File: src/rtl/loader_pkg.sv
// ============================================================================
// Module   : loader_pkg
// Brief    : Shared state encodings and constants for the UART imem loader.
// Revision : 1.0
// ============================================================================
`default_nettype none

package loader_pkg;

    localparam int c_DEF_CLKS_PER_BIT = 868;
    localparam int c_LANE_W           = 2;

    typedef enum logic [2:0] {
        S_LEN  = 3'd0,
        S_DATA = 3'd1,
        S_SUM  = 3'd2,
        S_DONE = 3'd3,
        S_ERR  = 3'd4
    } ld_state_t;

    typedef enum logic [1:0] {
        RX_IDLE  = 2'd0,
        RX_START = 2'd1,
        RX_DATA  = 2'd2,
        RX_STOP  = 2'd3
    } rx_state_t;

endpackage

`default_nettype wire

File: src/rtl/uart_rx_byte.sv
// ============================================================================
// Module   : uart_rx_byte
// Brief    : 8N1 UART receiver with 2-FF synchronizer and mid-bit sampling.
// Revision : 1.0
// ============================================================================
`default_nettype none

module uart_rx_byte
    import loader_pkg::*;
#(
    parameter int CLKS_PER_BIT = c_DEF_CLKS_PER_BIT
) (
    input  logic       clk,
    input  logic       rst,
    input  logic       i_rx,
    output logic       o_rx_valid,
    output logic [7:0] o_rx_data,
    output logic       o_rx_ferr
);

    localparam int c_CNT_W = $clog2(CLKS_PER_BIT + 1);
    localparam logic [c_CNT_W-1:0] c_HALF_M1 = c_CNT_W'(CLKS_PER_BIT / 2 - 1);
    localparam logic [c_CNT_W-1:0] c_FULL_M1 = c_CNT_W'(CLKS_PER_BIT - 1);

    rx_state_t          r_state;
    logic [1:0]         r_sync;
    logic               r_prev;
    logic [c_CNT_W-1:0] r_cnt;
    logic [2:0]         r_bit;
    logic [7:0]         r_shift;
    logic               r_valid;
    logic [7:0]         r_data;
    logic               r_ferr;

    always_ff @(posedge clk) begin
        if (rst) begin
            r_sync  <= 2'b11;
            r_prev  <= 1'b1;
            r_state <= RX_IDLE;
            r_cnt   <= '0;
            r_bit   <= '0;
            r_shift <= '0;
            r_valid <= 1'b0;
            r_data  <= '0;
            r_ferr  <= 1'b0;
        end else begin
            r_sync  <= {r_sync[0], i_rx};
            r_prev  <= r_sync[1];
            r_valid <= 1'b0;
            r_ferr  <= 1'b0;
            case (r_state)
                RX_IDLE: begin
                    if (r_prev && !r_sync[1]) begin
                        r_state <= RX_START;
                        r_cnt   <= '0;
                    end
                end
                RX_START: begin
                    // A start bit that is high again at mid-bit was a glitch.
                    if (r_cnt == c_HALF_M1) begin
                        r_cnt   <= '0;
                        r_bit   <= '0;
                        r_state <= r_sync[1] ? RX_IDLE : RX_DATA;
                    end else begin
                        r_cnt <= r_cnt + 1'b1;
                    end
                end
                RX_DATA: begin
                    if (r_cnt == c_FULL_M1) begin
                        r_cnt   <= '0;
                        r_shift <= {r_sync[1], r_shift[7:1]};
                        if (r_bit == 3'd7) begin
                            r_state <= RX_STOP;
                        end else begin
                            r_bit <= r_bit + 1'b1;
                        end
                    end else begin
                        r_cnt <= r_cnt + 1'b1;
                    end
                end
                RX_STOP: begin
                    if (r_cnt == c_FULL_M1) begin
                        r_cnt   <= '0;
                        r_state <= RX_IDLE;
                        if (r_sync[1]) begin
                            r_valid <= 1'b1;
                            r_data  <= r_shift;
                        end else begin
                            r_ferr <= 1'b1;
                        end
                    end else begin
                        r_cnt <= r_cnt + 1'b1;
                    end
                end
                default: r_state <= RX_IDLE;
            endcase
        end
    end

    assign o_rx_valid = r_valid;
    assign o_rx_data  = r_data;
    assign o_rx_ferr  = r_ferr;

endmodule

`default_nettype wire

File: src/rtl/uart_imem_loader.sv
// ============================================================================
// Module   : uart_imem_loader
// Brief    : Loads a length-prefixed, XOR-checked image from UART into imem.
// Revision : 1.0
// ============================================================================
`default_nettype none

module uart_imem_loader
    import loader_pkg::*;
#(
    parameter int CLKS_PER_BIT = c_DEF_CLKS_PER_BIT,
    parameter int MAX_WORDS    = 16384
) (
    input  logic        clk,
    input  logic        rst,
    input  logic        uart_rx,
    output logic        imem_we,
    output logic [31:0] imem_addr,
    output logic [31:0] imem_wdata,
    output logic        core_rst,
    output logic        done,
    output logic        err,
    output logic [31:0] words_loaded
);

    localparam logic [31:0] c_MAX_WORDS = 32'(MAX_WORDS);

    logic       w_rx_valid;
    logic [7:0] w_rx_data;
    logic       w_rx_ferr;

    uart_rx_byte #(
        .CLKS_PER_BIT (CLKS_PER_BIT)
    ) u_rx (
        .clk        (clk),
        .rst        (rst),
        .i_rx       (uart_rx),
        .o_rx_valid (w_rx_valid),
        .o_rx_data  (w_rx_data),
        .o_rx_ferr  (w_rx_ferr)
    );

    ld_state_t           r_state;
    logic [c_LANE_W-1:0] r_lane;
    logic [31:0]         r_len;
    logic [31:0]         r_word;
    logic [7:0]          r_sum;
    logic                r_we;
    logic [31:0]         r_addr;
    logic [31:0]         r_wdata;
    logic                r_core_rst;
    logic                r_done;
    logic                r_err;
    logic [31:0]         r_words;

    // Fully assembled fields including the byte arriving this cycle (lane 3).
    logic [31:0] w_len_full;
    logic [31:0] w_word_full;
    logic [31:0] w_words_next;

    assign w_len_full   = {w_rx_data, r_len[23:0]};
    assign w_word_full  = {w_rx_data, r_word[23:0]};
    assign w_words_next = r_words + 32'd1;

    always_ff @(posedge clk) begin
        if (rst) begin
            r_state    <= S_LEN;
            r_lane     <= '0;
            r_len      <= '0;
            r_word     <= '0;
            r_sum      <= '0;
            r_we       <= 1'b0;
            r_addr     <= '0;
            r_wdata    <= '0;
            r_core_rst <= 1'b1;
            r_done     <= 1'b0;
            r_err      <= 1'b0;
            r_words    <= '0;
        end else begin
            r_we <= 1'b0;
            case (r_state)
                S_LEN: begin
                    if (w_rx_ferr) begin
                        r_state <= S_ERR;
                        r_err   <= 1'b1;
                    end else if (w_rx_valid) begin
                        r_len[r_lane*8 +: 8] <= w_rx_data;
                        r_lane               <= r_lane + 1'b1;
                        if (r_lane == 2'd3) begin
                            if (w_len_full == 32'd0) begin
                                r_state <= S_SUM;
                            end else if (w_len_full > c_MAX_WORDS) begin
                                r_state <= S_ERR;
                                r_err   <= 1'b1;
                            end else begin
                                r_state <= S_DATA;
                            end
                        end
                    end
                end
                S_DATA: begin
                    if (w_rx_ferr) begin
                        r_state <= S_ERR;
                        r_err   <= 1'b1;
                    end else if (w_rx_valid) begin
                        r_word[r_lane*8 +: 8] <= w_rx_data;
                        r_sum                 <= r_sum ^ w_rx_data;
                        r_lane                <= r_lane + 1'b1;
                        if (r_lane == 2'd3) begin
                            r_we    <= 1'b1;
                            r_wdata <= w_word_full;
                            r_addr  <= {r_words[29:0], 2'b00};
                            r_words <= w_words_next;
                            if (w_words_next == r_len) begin
                                r_state <= S_SUM;
                            end
                        end
                    end
                end
                S_SUM: begin
                    if (w_rx_ferr) begin
                        r_state <= S_ERR;
                        r_err   <= 1'b1;
                    end else if (w_rx_valid) begin
                        if (w_rx_data == r_sum) begin
                            r_state    <= S_DONE;
                            r_done     <= 1'b1;
                            r_core_rst <= 1'b0;
                        end else begin
                            r_state <= S_ERR;
                            r_err   <= 1'b1;
                        end
                    end
                end
                S_DONE: begin
                    r_done     <= 1'b1;
                    r_core_rst <= 1'b0;
                end
                S_ERR: begin
                    r_err      <= 1'b1;
                    r_core_rst <= 1'b1;
                end
                default: begin
                    r_state <= S_ERR;
                    r_err   <= 1'b1;
                end
            endcase
        end
    end

    assign imem_we      = r_we;
    assign imem_addr    = r_addr;
    assign imem_wdata   = r_wdata;
    assign core_rst     = r_core_rst;
    assign done         = r_done;
    assign err          = r_err;
    assign words_loaded = r_words;

endmodule

`default_nettype wire

File: config.mk
export PLATFORM = asap7
export DESIGN_NAME = uart_imem_loader
export DESIGN_NICKNAME = d
export VERILOG_FILES = /design/src/rtl/loader_pkg.sv /design/src/rtl/uart_rx_byte.sv /design/src/rtl/uart_imem_loader.sv
export SDC_FILE = /design/constraint.sdc
export NUM_CORES = 1
export LEC_CHECK = 0
export BUFFER_PORTS_ARGS = -buffer_cell BUFx2_ASAP7_75t_R
export CORE_MARGIN = 1.2
export CORE_UTILIZATION = 40
export CORNER = TC
export DETAILED_ROUTE_END_ITERATION = 6
export GPL_ROUTABILITY_DRIVEN = 0
export SYNTH_ARGS = -nofsm -noshare
export SYNTH_HDL_FRONTEND = slang
export SYNTH_SLANG_ARGS = --single-unit
File: constraint.sdc
# times in ps, capacitances in fF
create_clock -name clk -period 720 [get_ports clk]
set_input_delay 36 -clock clk [delete_from_list [all_inputs] [get_ports clk]]
set_output_delay 36 -clock clk [all_outputs]
set_load 2 [all_outputs]
# Word-level counts from Yosys, hierarchy flattened

Cells that the tools add are included.
Widths: inputs -> output; s select.

Reductions and logical operators: 25
Eq/ne operators: 32
Muxes and demuxes: 51
Bitwise logic cells: 8
$add $sub $neg: 5
Order comparisons: 1
Shift operators: 2

Operator list:

| operator                | number |
|---|---|
| $bwmux 32               | 2 |
| $mux 3                  | 15 |
| $neg 5->34              | 1 |
| $shift 8x34->32 const A | 1 |
| $shiftx 8x34->32        | 1 |
| $add 32x1->32 const B   | 1 |
| $eq 32x32->1            | 1 |
| $gt 32x15->1 const B    | 1 |
| $logic_not 32->1        | 1 |
| $mux 10                 | 3 |
| $pmux 10 s3             | 1 |
| $mux 1                  | 18 |
| $ne 3x2->1 const B      | 6 |
| $reduce_and 4->1        | 4 |
| $ne 2x1->1 const B      | 7 |
| $mux 2                  | 6 |
| $pmux 3 s4              | 1 |
| $reduce_and 3->1        | 4 |
| $add 10x1->10 const B   | 1 |
| $eq 10x10->1 const B    | 1 |
| $eq 10x9->1 const B     | 1 |
| $ne 3x1->1 const B      | 3 |
| $eq 8x8->1              | 1 |
| $pmux 2 s4              | 1 |
| other kinds (27)        | 42 |

Bits of input ports: 3
Register bits: 211
Output and inout port bits: 100
Word-level logic and storage cells: 145

# Depth between registers and ports, before layout

Gate-level depths: netlist (run 1).

Depth after elaboration: 7
Mapped depth: 11
Depth with buffers taken out: 8

# By module

Synthesis (run 1) repeated with hierarchy kept, for this count alone.

Cell total of the unflattened synthesis: 1,140
Area total of the unflattened synthesis: 146.616 µm²

Modules (own cells, without submodules):

| module           | area an instance (µm²) | times used | sequential area each (µm²) | cells each |
|---|---|---|---|---|
| uart_imem_loader | 121.349                | 1          | 48.697                     | 945 |
| uart_rx_byte     | 25.267                 | 1          | 10.498                     | 195 |

# Worst setup path before layout (run 1)

OpenSTA, ideal clock, no wires.

Path type: register to register
Start point: register r_words[3] (netlist: words_loaded[3])
End point: register r_state[1]
Period minus slack after synthesis: 411.8 ps
Required time: 699.1 ps
Stages on the path, launching flop included: 10
Setup time: 20.9 ps
Setup slack: 308.2 ps
Data arrival time: 390.9 ps
Cell sequence: DFFHQNx1 > OR3x2 > OR3x1 > BUFx3 > OR5x2 > XNOR2x1 > OR5x1 > OR5x1 > OA31x2 > AOI221x1

Cells in the longest elaborated chain, start to end: 4

RTL lines:

| what                              | RTL line                | text |
|---|---|---|
| from (decl)                       | uart_imem_loader.sv:54  | `logic [31:0] r_words;` |
| from (signal assigned)            | uart_imem_loader.sv:113 | `r_words <= w_words_next;` |
| $add 32x1->32                     | uart_imem_loader.sv:63  | `assign w_words_next = r_words + 32'd1;` |
| $eq 32x32->1                      | uart_imem_loader.sv:114 | `if (w_words_next == r_len) begin` |
| $ne 3x2->1 (no source line)       | -                       |  |
| $reduce_and 7->1 (no source line) | -                       |  |
| to (signal assigned)              | uart_imem_loader.sv:67  | `r_state <= S_LEN;` |
| to (signal assigned)              | uart_imem_loader.sv:115 | `r_state <= S_SUM;` |
| to (signal assigned)              | uart_imem_loader.sv:122 | `r_state <= S_ERR;` |
| to (decl)                         | uart_imem_loader.sv:43  | `ld_state_t r_state;` |

Every way passes these cells.
A chain may end at the register's enable or synchronous reset.

# Worst setup path after layout (run 1)

Start point: register r_state[1]
End point: register r_words[19] (netlist: words_loaded[19])

Cells in the longest elaborated chain, start to end: 2

RTL lines:

| what                              | RTL line               | text |
|---|---|---|
| from (signal assigned)            | uart_imem_loader.sv:67 |  |
| from (signal assigned)            | uart_imem_loader.sv:84 | `r_state <= S_ERR;` |
| from (signal assigned)            | uart_imem_loader.sv:91 | `r_state <= S_SUM;` |
| $eq 3x1->1                        | uart_imem_loader.sv:81 | `case (r_state)` |
| $reduce_and 4->1 (no source line) | -                      |  |

Every way passes these cells.

==> results of run 1 <==
timing repair:
action | CTS | global route
endpoints found under the hold margin | 4 | 0
gates resized for setup | 0 | 0
hold buffers | 4 | 0
state kept, by name, indices dropped and copies added (netlist names), 2 cells and up:
register	count
u_rx.o_rx_data	8
u_rx.r_shift	8
r_state	3
imem_addr	30
u_rx.r_sync	2
r_lane	2
u_rx.r_bit	3
r_word	24
u_rx.r_state	2
r_len	32
u_rx.r_cnt	10
r_sum	8
words_loaded	32
imem_wdata	32
through the flow:
stage,std cells,cell area (um2)
after floorplan,1068,140
after global placement,1241,146
after detailed placement,1241,146
after CTS,1290,153
after global routing,1290,153
final,1290,153
power by group through the flow:
stage | Clock [uW] | Combinational [uW] | Sequential, uW
after detailed placement | 0 | 71.0 | 372
after global routing | 313 | 75.5 | 361
final | 297 | 71.6 | 361
after floorplan | 0 | 66.7 | 370
after CTS | 301 | 71.8 | 361
after global placement | 0 | 70.9 | 372
cells in the mapped netlist, types with 4 or more instances:
master and number:
OA21x2 11, NAND2x1 155, OR5x1 12, DFFHQNx1 203
XOR2x2 16, BUFx2 65, NOR3x1 4, OA211x2 141
NOR2x1 17, AND3x1 47, OR2x2 22, INVx1 147
AO221x1 4, AO21x1 20, AND2x2 15, OR3x1 56
OR4x1 23, XNOR2x2 39, AOI21x1 9, OAI21x1 23
AND4x1 12
worst max-delay path: stages, from the launching register on:
cell	delay, ps
DFFHQNx1	66
INVx1	20
OR3x1	39
OR3x1	86
OR3x1	124
BUFx3	69
OR4x1	47
AO221x1	30
INVx1	9
worst paths after layout:
| path | end | slack, ps | cells past startpoint |
|---|---|---|---|
| max | words_loaded[19]$_SDFFE_PP0P_ | 204 | 8 |
| min | err$_SDFFE_PP0P_ | 12 | 3 |
| max reg2reg | words_loaded[19]$_SDFFE_PP0P_ | 204 | 8 |
| min reg2reg | u_rx.r_sync[1]$_SDFF_PP1_ | 47 | 1 |
layout make-up:
class,count,area (um2)
clock buffer,44,6.81
clock inverter,1,0.0729
fill,1749,189
inverter,147,6.46
multi-input combinational,647,68.6
sequential,203,59.2
tap,136,3.97
tie,2,0.0875
timing repair buffer,110,8.22
logic make-up (layout without fill, tap and decap cells):
family / count (synthesis) / in the layout / share of synthesized area (%)
DFF: 203 / 203 / 42.4
AOI/OAI and AO/OA: 221 / 221 / 18.6
and+or+nand+nor: 370 / 370 / 24.2
xor gates and xnor gates: 56 / 56 / 6.45
buffers and inverters: 216 / 302 / 8.30
other: 1 / 2 / 0.0314
layer usage:
metal,vias up,share of wire [%]
M7,-,0
M6,0,0
M5,2,3.6
M4,94,5.6
M3,383,48
M2,5169,43
M1,3751,-
==> flow_metrics.py, run 1 <==
metrics = {
    "timing": {
        "period_share_pct": 71.6,
        "worstMarginPinSlew_ps": 235,
        "report.final.slew_viol_count": 0,
        "rsz0062_at_grt": "false",
        "worst_clock_skew_ps": 8.48,
        "relSlewSlack_pct": 26.7,
        "layout_setup_ws_ps": 204,
        "period_minus_slack_ps": 516,
        "hold_viol_final": 0,
        "setup_viol": 0,
        "fmax_mhz": 1940,
        "whs_ps": 11.6,
        "setup-tns-final_ps": 0,
    },
    "critical_path": {
        "worst-path-max-fanout": 27,
        "crit_path_start": "r_state[1]$_SDFFE_PP0P_",
        "start_kind": "flop",
        "crit_type": "flop to flop",
        "critPathArrivalTime_ps": 598,
        "cp.required_ps": 802,
        "critPathCaptureType": "flop",
        "r2r-start": "r_state[1]$_SDFFE_PP0P_",
    },
    "routing": {
        "drc": 0,
        "viasPerCell": 7.29,
        "routedWlPerCell_um": 2.18,
        "firstDrtPassIters": 4,
        "vias": 9399,
        "drtAntennaViolNets": 0,
        "drt-m2-wl_mm": 1.21,
        "routed-wl-m4_um": 156,
        "dr.first_iter.drc_count": 278,
        "wl_m3_mm": 1.34,
        "drt_wl_total_mm": 2.81,
    },
    "synth": {
        "synth_area_leaders": "DFFHQNx1, OA211x2, NAND2x1",
        "syn_avg_cell_area_um2": 0.131,
        "synthDominantCellAreaShare_pct": 42.4,
        "yosys_warnings": 1,
        "yosysUniqueCellTypes": 37,
        "synth_top_area_cell": "DFFHQNx1",
        "synth_cells": 1067,
        "async_flop_share_pct": 0,
        "seq_area_frac_synth_pct": 42.4,
        "ys.flop_type": "DFFHQNx1",
        "synth_area_um2": 139,
        "yosys_register_bits": 203,
    },
    "global_route": {
        "busiest_layer": "M2",
        "grt_pass1_vias": 8318,
        "overflow": 0,
        "grtUsagem4_pct": 1.42,
        "use_m2_pct": 17.8,
        "grt_max_degree": 93,
        "grt.total_usage_pct": 7.42,
        "grt_pass1_wl_mm": 4.32,
        "grt_use_m3_pct": 15.0,
    },
    "hold_path": {
        "worstHoldStart": "rst",
        "hp-class": "input pin to flop",
    },
    "pwr": {
        "p_sw_share_pct": 23.5,
        "ir_drop_v": 0.00141,
        "finalPower_uw": 730,
        "p_per_area_mw_per_mm2": 4760,
        "clockPowerShare_pct": 40.7,
        "p_int_uw": 558,
        "combPwrFrac_pct": 9.8,
        "p_sw_uw": 172,
        "power.leakage_uw": 0.159,
        "sequentialPowerShare_pct": 49.5,
    },
    "floorplanning": {
        "io_pins": 103,
        "die_h_um": 21.1,
        "die_width_um": 21.1,
        "dieArea_um2": 444,
        "rows": 68,
        "core-area_um2": 342,
        "initial_core_util_pct": 40.8,
    },
    "clocking": {
        "cts_buffers": 26,
        "clock-root-buffer": "BUFx4",
        "cts_setup_buffers": 0,
        "clk_pin_slew_worst_paths_ps": 15,
        "cts_tree": "done",
        "clk-insertion-delay-late_ps": 99,
        "cts_htree_levels": 1,
        "clkSinkCount": 203,
        "cts_buffer_depth": 3,
    },
    "layout": {
        "final_common_cell": "DFFHQNx1",
        "n_antenna_cell": 0,
        "layout-drive-gt1-share_pct": 35.2,
        "syn_to_final_growth_pct": 10.0,
        "fin_util_pct": 44.9,
        "nNetsFinal": 1140,
        "layout_common_cells": "DFFHQNx1, NAND2x1, INVx1",
    },
    "place": {
        "pre_cts_ws_ps": 210,
        "hpwl_mm": 1.94,
        "port_buffers": 100,
    },
    "status": {
        "status": "finished clean",
    },
    "flow_run": {
        "drv_cap": 0,
    },
}
Note: power is estimated with default switching activity, not from simulation.
==> run 2: changes to the inputs <==
--- a/config.mk
+++ b/config.mk
@@ -5,6 +5,7 @@
 export SDC_FILE = /design/constraint.sdc
 export NUM_CORES = 1
 export LEC_CHECK = 0
+export ABC_AREA = 1
 export BUFFER_PORTS_ARGS = -buffer_cell BUFx2_ASAP7_75t_R
 export CORE_MARGIN = 1.2
 export CORE_UTILIZATION = 40
==> constraint.sdc (replaced) <==
# times in ps, capacitances in fF
create_clock -name clk -period 470 [get_ports clk]
set_input_delay 23.5 -clock clk [delete_from_list [all_inputs] [get_ports clk]]
set_output_delay 23.5 -clock clk [all_outputs]
set_load 2 [all_outputs]
==> flow_metrics.py, run 2 <==
metrics = {
    "critical_path": {
        "cp.required_ps": 561,
        "critPathCaptureType": "flop",
        "crit_type": "flop to flop",
        "critPathArrivalTime_ps": 513,
        "critPathMaxStageDelay_ps": 78,
        "start_kind": "flop",
        "crit_slowest_cell": "DFFHQNx1",
        "crit_chain": "NOR2x2, NAND3x1, NOR2x1, NAND2x1, NAND2x1, NOR2x1, NOR2x1, NAND2x1, NOR2x1, NAND3x1, OAI21x1, NAND2x1, AOI21x1",
        "worst-path-max-fanout": 8,
    },
    "clocking": {
        "cts-resized-gates": 0,
        "cts_htree_levels": 1,
        "cts_buffer_depth": 3,
        "cts_buffers": 26,
        "clk_pin_slew_worst_paths_ps": 15,
        "clock-root-buffer": "BUFx4",
        "clkSinkCount": 203,
        "clk-insertion-delay-late_ps": 102,
        "cts_tree": "done",
    },
    "floorplanning": {
        "dieArea_um2": 521,
        "core-area_um2": 412,
        "die_h_um": 22.8,
        "die_width_um": 22.8,
        "initial_core_util_pct": 40.5,
        "io_pins": 103,
        "rows": 75,
    },
    "routing": {
        "drtAntennaViolNets": 0,
        "drt_wl_total_mm": 3.72,
        "vias": 11600,
        "dr.first_iter.drc_count": 300,
        "routedWlPerCell_um": 2.29,
        "firstDrtPassIters": 3,
        "drc": 0,
        "viasPerCell": 7.17,
    },
    "global_route": {
        "grt.total_usage_pct": 8.35,
        "overflow": 0,
        "grt_max_degree": 97,
        "grt_pass1_vias": 10500,
        "grt_pass1_wl_mm": 5.69,
    },
    "layout": {
        "final_common_cell": "INVx1",
        "nNetsFinal": 1461,
        "fill_cells": 2164,
        "syn_to_final_growth_pct": 8.29,
        "layout_common_cells": "INVx1, DFFHQNx1, NAND2x1",
        "layout-drive-gt1-share_pct": 33.3,
        "n_antenna_cell": 0,
    },
    "synth": {
        "synth_top_area_cell": "DFFHQNx1",
        "synth_simple_gate_area_share_pct": 26.0,
        "synth_top_cells_by_count": "INVx1, DFFHQNx1, NAND2x1, OA21x2, NOR2x1",
        "synth_comb_area_leader": "simple AND/OR/NAND/NOR gates",
        "ys.flop_type": "DFFHQNx1",
        "synth_cells": 1392,
        "async_flop_share_pct": 0,
        "syn_avg_cell_area_um2": 0.120,
        "synth-xor-area-share_pct": 2.79,
        "synth_compound_area_share_pct": 25.7,
        "yosys.cell_count.top_type": "INVx1",
        "yosys_warnings": 1,
        "synth_fa_ha_area_share_pct": 0,
        "synthDominantCellAreaShare_pct": 35.4,
        "synth_area_um2": 167,
        "yosysUniqueCellTypes": 36,
        "synth_area_leaders": "DFFHQNx1, OA21x2, NAND2x1",
        "seq_area_frac_synth_pct": 35.4,
        "yosys_register_bits": 203,
    },
    "timing": {
        "fmax_mhz": 2370,
        "period_minus_slack_ps": 422,
        "hold_viol_final": 0,
        "setup-tns-final_ps": 0,
        "rsz0062_at_grt": "false",
        "report.final.slew_viol_count": 0,
        "setup_viol": 0,
        "whs_ps": 11.8,
        "period_share_pct": 89.8,
        "worstMarginPinSlew_ps": 179,
        "relSlewSlack_pct": 44.1,
        "worst_clock_skew_ps": 7.17,
    },
    "pwr": {
        "ir_drop_v": 0.00219,
        "p_per_area_mw_per_mm2": 5690,
        "power.leakage_uw": 0.190,
        "finalPower_uw": 1030,
    },
    "place": {
        "port_buffers": 100,
        "hpwl_mm": 2.66,
    },
    "hold_path": {
        "hp-class": "input pin to flop",
    },
    "status": {
        "status": "finished clean",
    },
    "flow_run": {
        "drv_cap": 0,
    },
}
## run 2: cell types whose count changed after synthesis, moves of 23 or more
cell	delta
NOR2x1	+101
INVx1	+88
NAND3x1	+25
OR3x1	-42
NAND2x1	+23
AOI21x1	+52
OA211x2	-47
XNOR2x2	-38
OA21x2	+146
## run 2: what timing repair did
item	in CTS	in global routing
setup endpoints to repair	0	0
setup buffers	0	0
hold buffers	7	0
endpoints found under the hold margin	15	0
## run 2: logic make-up after synthesis
kind of cell	count (synthesis)
xor gates and xnor gates	29
DFF	203
and+or+nand+nor	445
other	1
AOI/OAI and AO/OA	393
buffers and inverters	321
## run 2: cell type report
cell class | instances | area [um2] | area share [%]
multi-input combinational | 867 | 91.0 | 50.3
sequential | 203 | 59.2 | 32.7
inverter | 236 | 10.4 | 5.75
timing repair buffer | 122 | 9.35 | 5.17
clock buffer | 44 | 6.12 | 3.39
tap | 150 | 4.37 | 2.42
clock inverter | 1 | 0.350 | 0.194
tie | 2 | 0.0875 | 0.0484
## run 2: through the flow
step	cell area, um2	setup slack, ps	utilization [%]	cells
finish	181	48.0	43.9	1625
global placement	174	53.6	42.2	1573
global route	181	29.4	43.9	1625
CTS	181	44.7	43.9	1625
detailed placement	174	48.2	42.2	1573
floorplan	167	82.8	-	1393
## run 2: power by group
| group | leakage, uW | internal, uW | switching [uW] | total, uW |
|---|---|---|---|---|
| clock network | 0.00807 | 238 | 186 | 423 |
| registers | 0.0444 | 522 | 5.68 | 528 |
| logic | 0.137 | 31.2 | 46.2 | 77.5 |
| total | 0.190 | 791 | 238 | 1030 |
## run 2: worst paths after layout
kind                                startpoint                        end  slack [ps]  cells after the start
setup / recovery  words_loaded[3]$_SDFFE_PP0P_    r_state[1]$_SDFFE_PP0P_          48                     13
hold / removal                         uart_rx  u_rx.r_sync[0]$_SDFF_PP1_          12                      6
setup reg to reg  words_loaded[3]$_SDFFE_PP0P_    r_state[1]$_SDFFE_PP0P_          48                     13
hold reg to reg      u_rx.r_sync[0]$_SDFF_PP1_  u_rx.r_sync[1]$_SDFF_PP1_          42                      1
## run 2: worst max-delay path, delay by kind of cell, from the launching register on
kind	cells	cell delay, ps
flops	1	78
simple gates	11	306
compound gates	2	23
## run 2: routing by layer
layer,vias to the layer above,GRT usage (%),wire [um]
M7,-,0,0
M1,4621,-,-
M3,529,16.4,1730
M6,0,0,0
M2,6397,20.4,1610
M5,0,1.76,97
M4,102,1.98,283
==> run 3: changes to the inputs <==
--- a/config.mk
+++ b/config.mk
@@ -7,7 +7,7 @@
 export LEC_CHECK = 0
 export ABC_AREA = 1
 export BUFFER_PORTS_ARGS = -buffer_cell BUFx2_ASAP7_75t_R
-export CORE_MARGIN = 1.2
+export CORE_MARGIN = 2
 export CORE_UTILIZATION = 40
 export CORNER = TC
 export DETAILED_ROUTE_END_ITERATION = 6
==> constraint.sdc (replaced) <==
# times in ps, capacitances in fF
create_clock -name clk -period 470 [get_ports clk]
set_input_delay 117.5 -clock clk [delete_from_list [all_inputs] [get_ports clk]]
set_output_delay 117.5 -clock clk [all_outputs]
set_load 2 [all_outputs]
==> flow_metrics.py, run 3 (same netlist as run 2, synthesis figures left out) <==
metrics = {
    "status": {
        "status": "complete, but fails checks",
        "violations": "max-slew violations",
    },
    "layout": {
        "final_common_cell": "INVx1",
        "n_antenna_cell": 0,
        "stdcell_area_um2": 181,
        "fill_cells": 2150,
        "fin_util_pct": 43.9,
        "layout_common_cells": "INVx1, DFFHQNx1, NAND2x1",
        "syn_to_final_growth_pct": 8.28,
        "layout-drive-gt1-share_pct": 33.0,
        "nNetsFinal": 1453,
    },
    "routing": {
        "drt_wl_total_mm": 3.77,
        "drtAntennaViolNets": 0,
        "routedWlPerCell_um": 2.33,
        "firstDrtPassIters": 3,
        "drc": 0,
        "viasPerCell": 7.21,
        "dr.first_iter.drc_count": 245,
        "vias": 11700,
    },
    "critical_path": {
        "critPathCaptureType": "flop",
        "start_kind": "flop",
        "crit_end": "r_state[1]$_SDFFE_PP0P_",
        "cp.required_ps": 561,
        "critPathArrivalTime_ps": 517,
        "rr_endpoint": "r_state[1]$_SDFFE_PP0P_",
        "r2r_cells": 13,
        "reg2reg_slack_ps": 44,
        "crit_path_start": "words_loaded[3]$_SDFFE_PP0P_",
        "worst-path-max-fanout": 9,
        "crit_type": "flop to flop",
        "r2r-start": "words_loaded[3]$_SDFFE_PP0P_",
    },
    "pwr": {
        "ir_drop_v": 0.00173,
        "p_int_uw": 809,
        "p_sw_share_pct": 23.3,
        "sequentialPowerShare_pct": 50.0,
        "clockPowerShare_pct": 42.8,
        "power.leakage_uw": 0.191,
        "combPwrFrac_pct": 7.2,
        "p_sw_uw": 246,
        "p_per_area_mw_per_mm2": 5840,
    },
    "place": {
        "hpwl_mm": 2.69,
        "port_buffers": 100,
        "placed_area_um2": 174,
    },
    "clocking": {
        "cts_tree": "done",
        "cts_buffer_depth": 3,
        "holdBufCountCts": 0,
        "cts-resized-gates": 0,
        "cts_htree_levels": 1,
        "clk_pin_slew_worst_paths_ps": 16,
        "cts_setup_buffers": 0,
        "clk-insertion-delay-late_ps": 104,
        "clock-root-buffer": "BUFx4",
        "cts_buffers": 27,
        "clkSinkCount": 203,
    },
    "floorplanning": {
        "die_width_um": 24.4,
        "io_pins": 103,
        "dieArea_um2": 597,
        "core-area_um2": 412,
        "rows": 75,
        "die_h_um": 24.4,
        "initial_core_util_pct": 40.5,
    },
    "global_route": {
        "grt_max_degree": 178,
        "overflow": 0,
        "grt_pass1_wl_mm": 5.73,
        "grt_pass1_vias": 10400,
        "grt.total_usage_pct": 7.45,
    },
    "timing": {
        "report.final.slew_viol_count": 34,
        "worst_clock_skew_ps": 9.80,
        "period_share_pct": 90.7,
        "relSlewSlack_pct": -4.33,
        "fmax_mhz": 2350,
        "worstMarginPinSlew_ps": 334,
        "rsz0062_at_grt": "false",
        "setup_viol": 0,
        "period_minus_slack_ps": 426,
        "setup-tns-final_ps": 0,
        "hold_viol_final": 0,
    },
    "flow_run": {
        "drv_cap": 0,
    },
    "hold_path": {
        "hp-class": "input pin to flop",
    },
}
run 3: changes by cell type in the layout (fill, tap and decap cells not counted), sizes merged:
| cell | change |
|---|---|
| INV | +3 |
| CKINVDC | -1 |
| BUF | -9 |
run 3: layout make-up:
| class | count | area (um2) | share of cell area, % |
|---|---|---|---|
| Inverter | 236 | 10.4 | 5.75 |
| Tap cell | 150 | 4.37 | 2.42 |
| Tie cell | 2 | 0.0875 | 0.0484 |
| Multi-Input combinational cell | 867 | 91.0 | 50.3 |
| Sequential cell | 203 | 59.2 | 32.7 |
| Clock buffer | 44 | 6.49 | 3.59 |
| Timing Repair Buffer | 113 | 9.01 | 4.98 |
| Clock inverter | 3 | 0.292 | 0.161 |
run 3: how the worst min path moves through the flow:
stage | from | to | slack (ps) | cells after the start
6_report | uart_rx | u_rx.r_sync[0]$_SDFF_PP1_ | 37 | 2
5_1_grt | uart_rx | u_rx.r_sync[0]$_SDFF_PP1_ | 27 | 2
4_1_cts | uart_rx | u_rx.r_sync[0]$_SDFF_PP1_ | 32 | 2
3_5_place_dp | u_rx.r_sync[0]$_SDFF_PP1_ | u_rx.r_sync[1]$_SDFF_PP1_ | 46 | 1
3_3_place_gp | u_rx.r_sync[0]$_SDFF_PP1_ | u_rx.r_sync[1]$_SDFF_PP1_ | 46 | 1
2_1_floorplan | u_rx.r_sync[0]$_SDFF_PP1_ | u_rx.r_sync[1]$_SDFF_PP1_ | 46 | 1
run 3: critical path, cell delays in order, from the launching register on:
cell	delay, ps
DFFHQNx1	78
NOR2x2	36
NAND2x2	46
NOR3x1	62
NAND2x2	40
INVx1	23
OAI21x1	18
NAND2x1	12
NAND2x1	15
NOR2x1	15
NAND3x1	23
OAI21x1	14
NAND2x1	14
AOI21x1	10
run 3: metal layers:
| metal | global-route usage, % | up-vias | routed length, um |
|---|---|---|---|
| M1 | - | 4606 | - |
| M2 | 18.4 | 6400 | 1610 |
| M3 | 14.8 | 557 | 1770 |
| M4 | 1.65 | 96 | 313 |
| M5 | 1.29 | 0 | 80 |
| M6 | 0 | 0 | 0 |
| M7 | 0 | - | 0 |
run 3: power by group through the flow:
stage          sequential (uW)  combinational (uW)  clock (uW)
4_1_cts                    528                76.6         459
5_1_grt                    527                80.0         479
6_report                   528                76.1         452
2_1_floorplan              544                71.0           0
3_3_place_gp               544                76.0           0
3_5_place_dp               544                76.2           0
run 3: stage by stage:
step	total power [uW]	setup WS, ps	instances	hold slack, ps
2_1_floorplan	615	82.8	1393	45.7
3_3_place_gp	620	51.7	1570	46.5
3_5_place_dp	620	52.2	1570	46.4
4_1_cts	1060	42.6	1617	31.7
5_1_grt	1090	23.4	1618	27.3
6_report	1060	43.7	1618	37.0
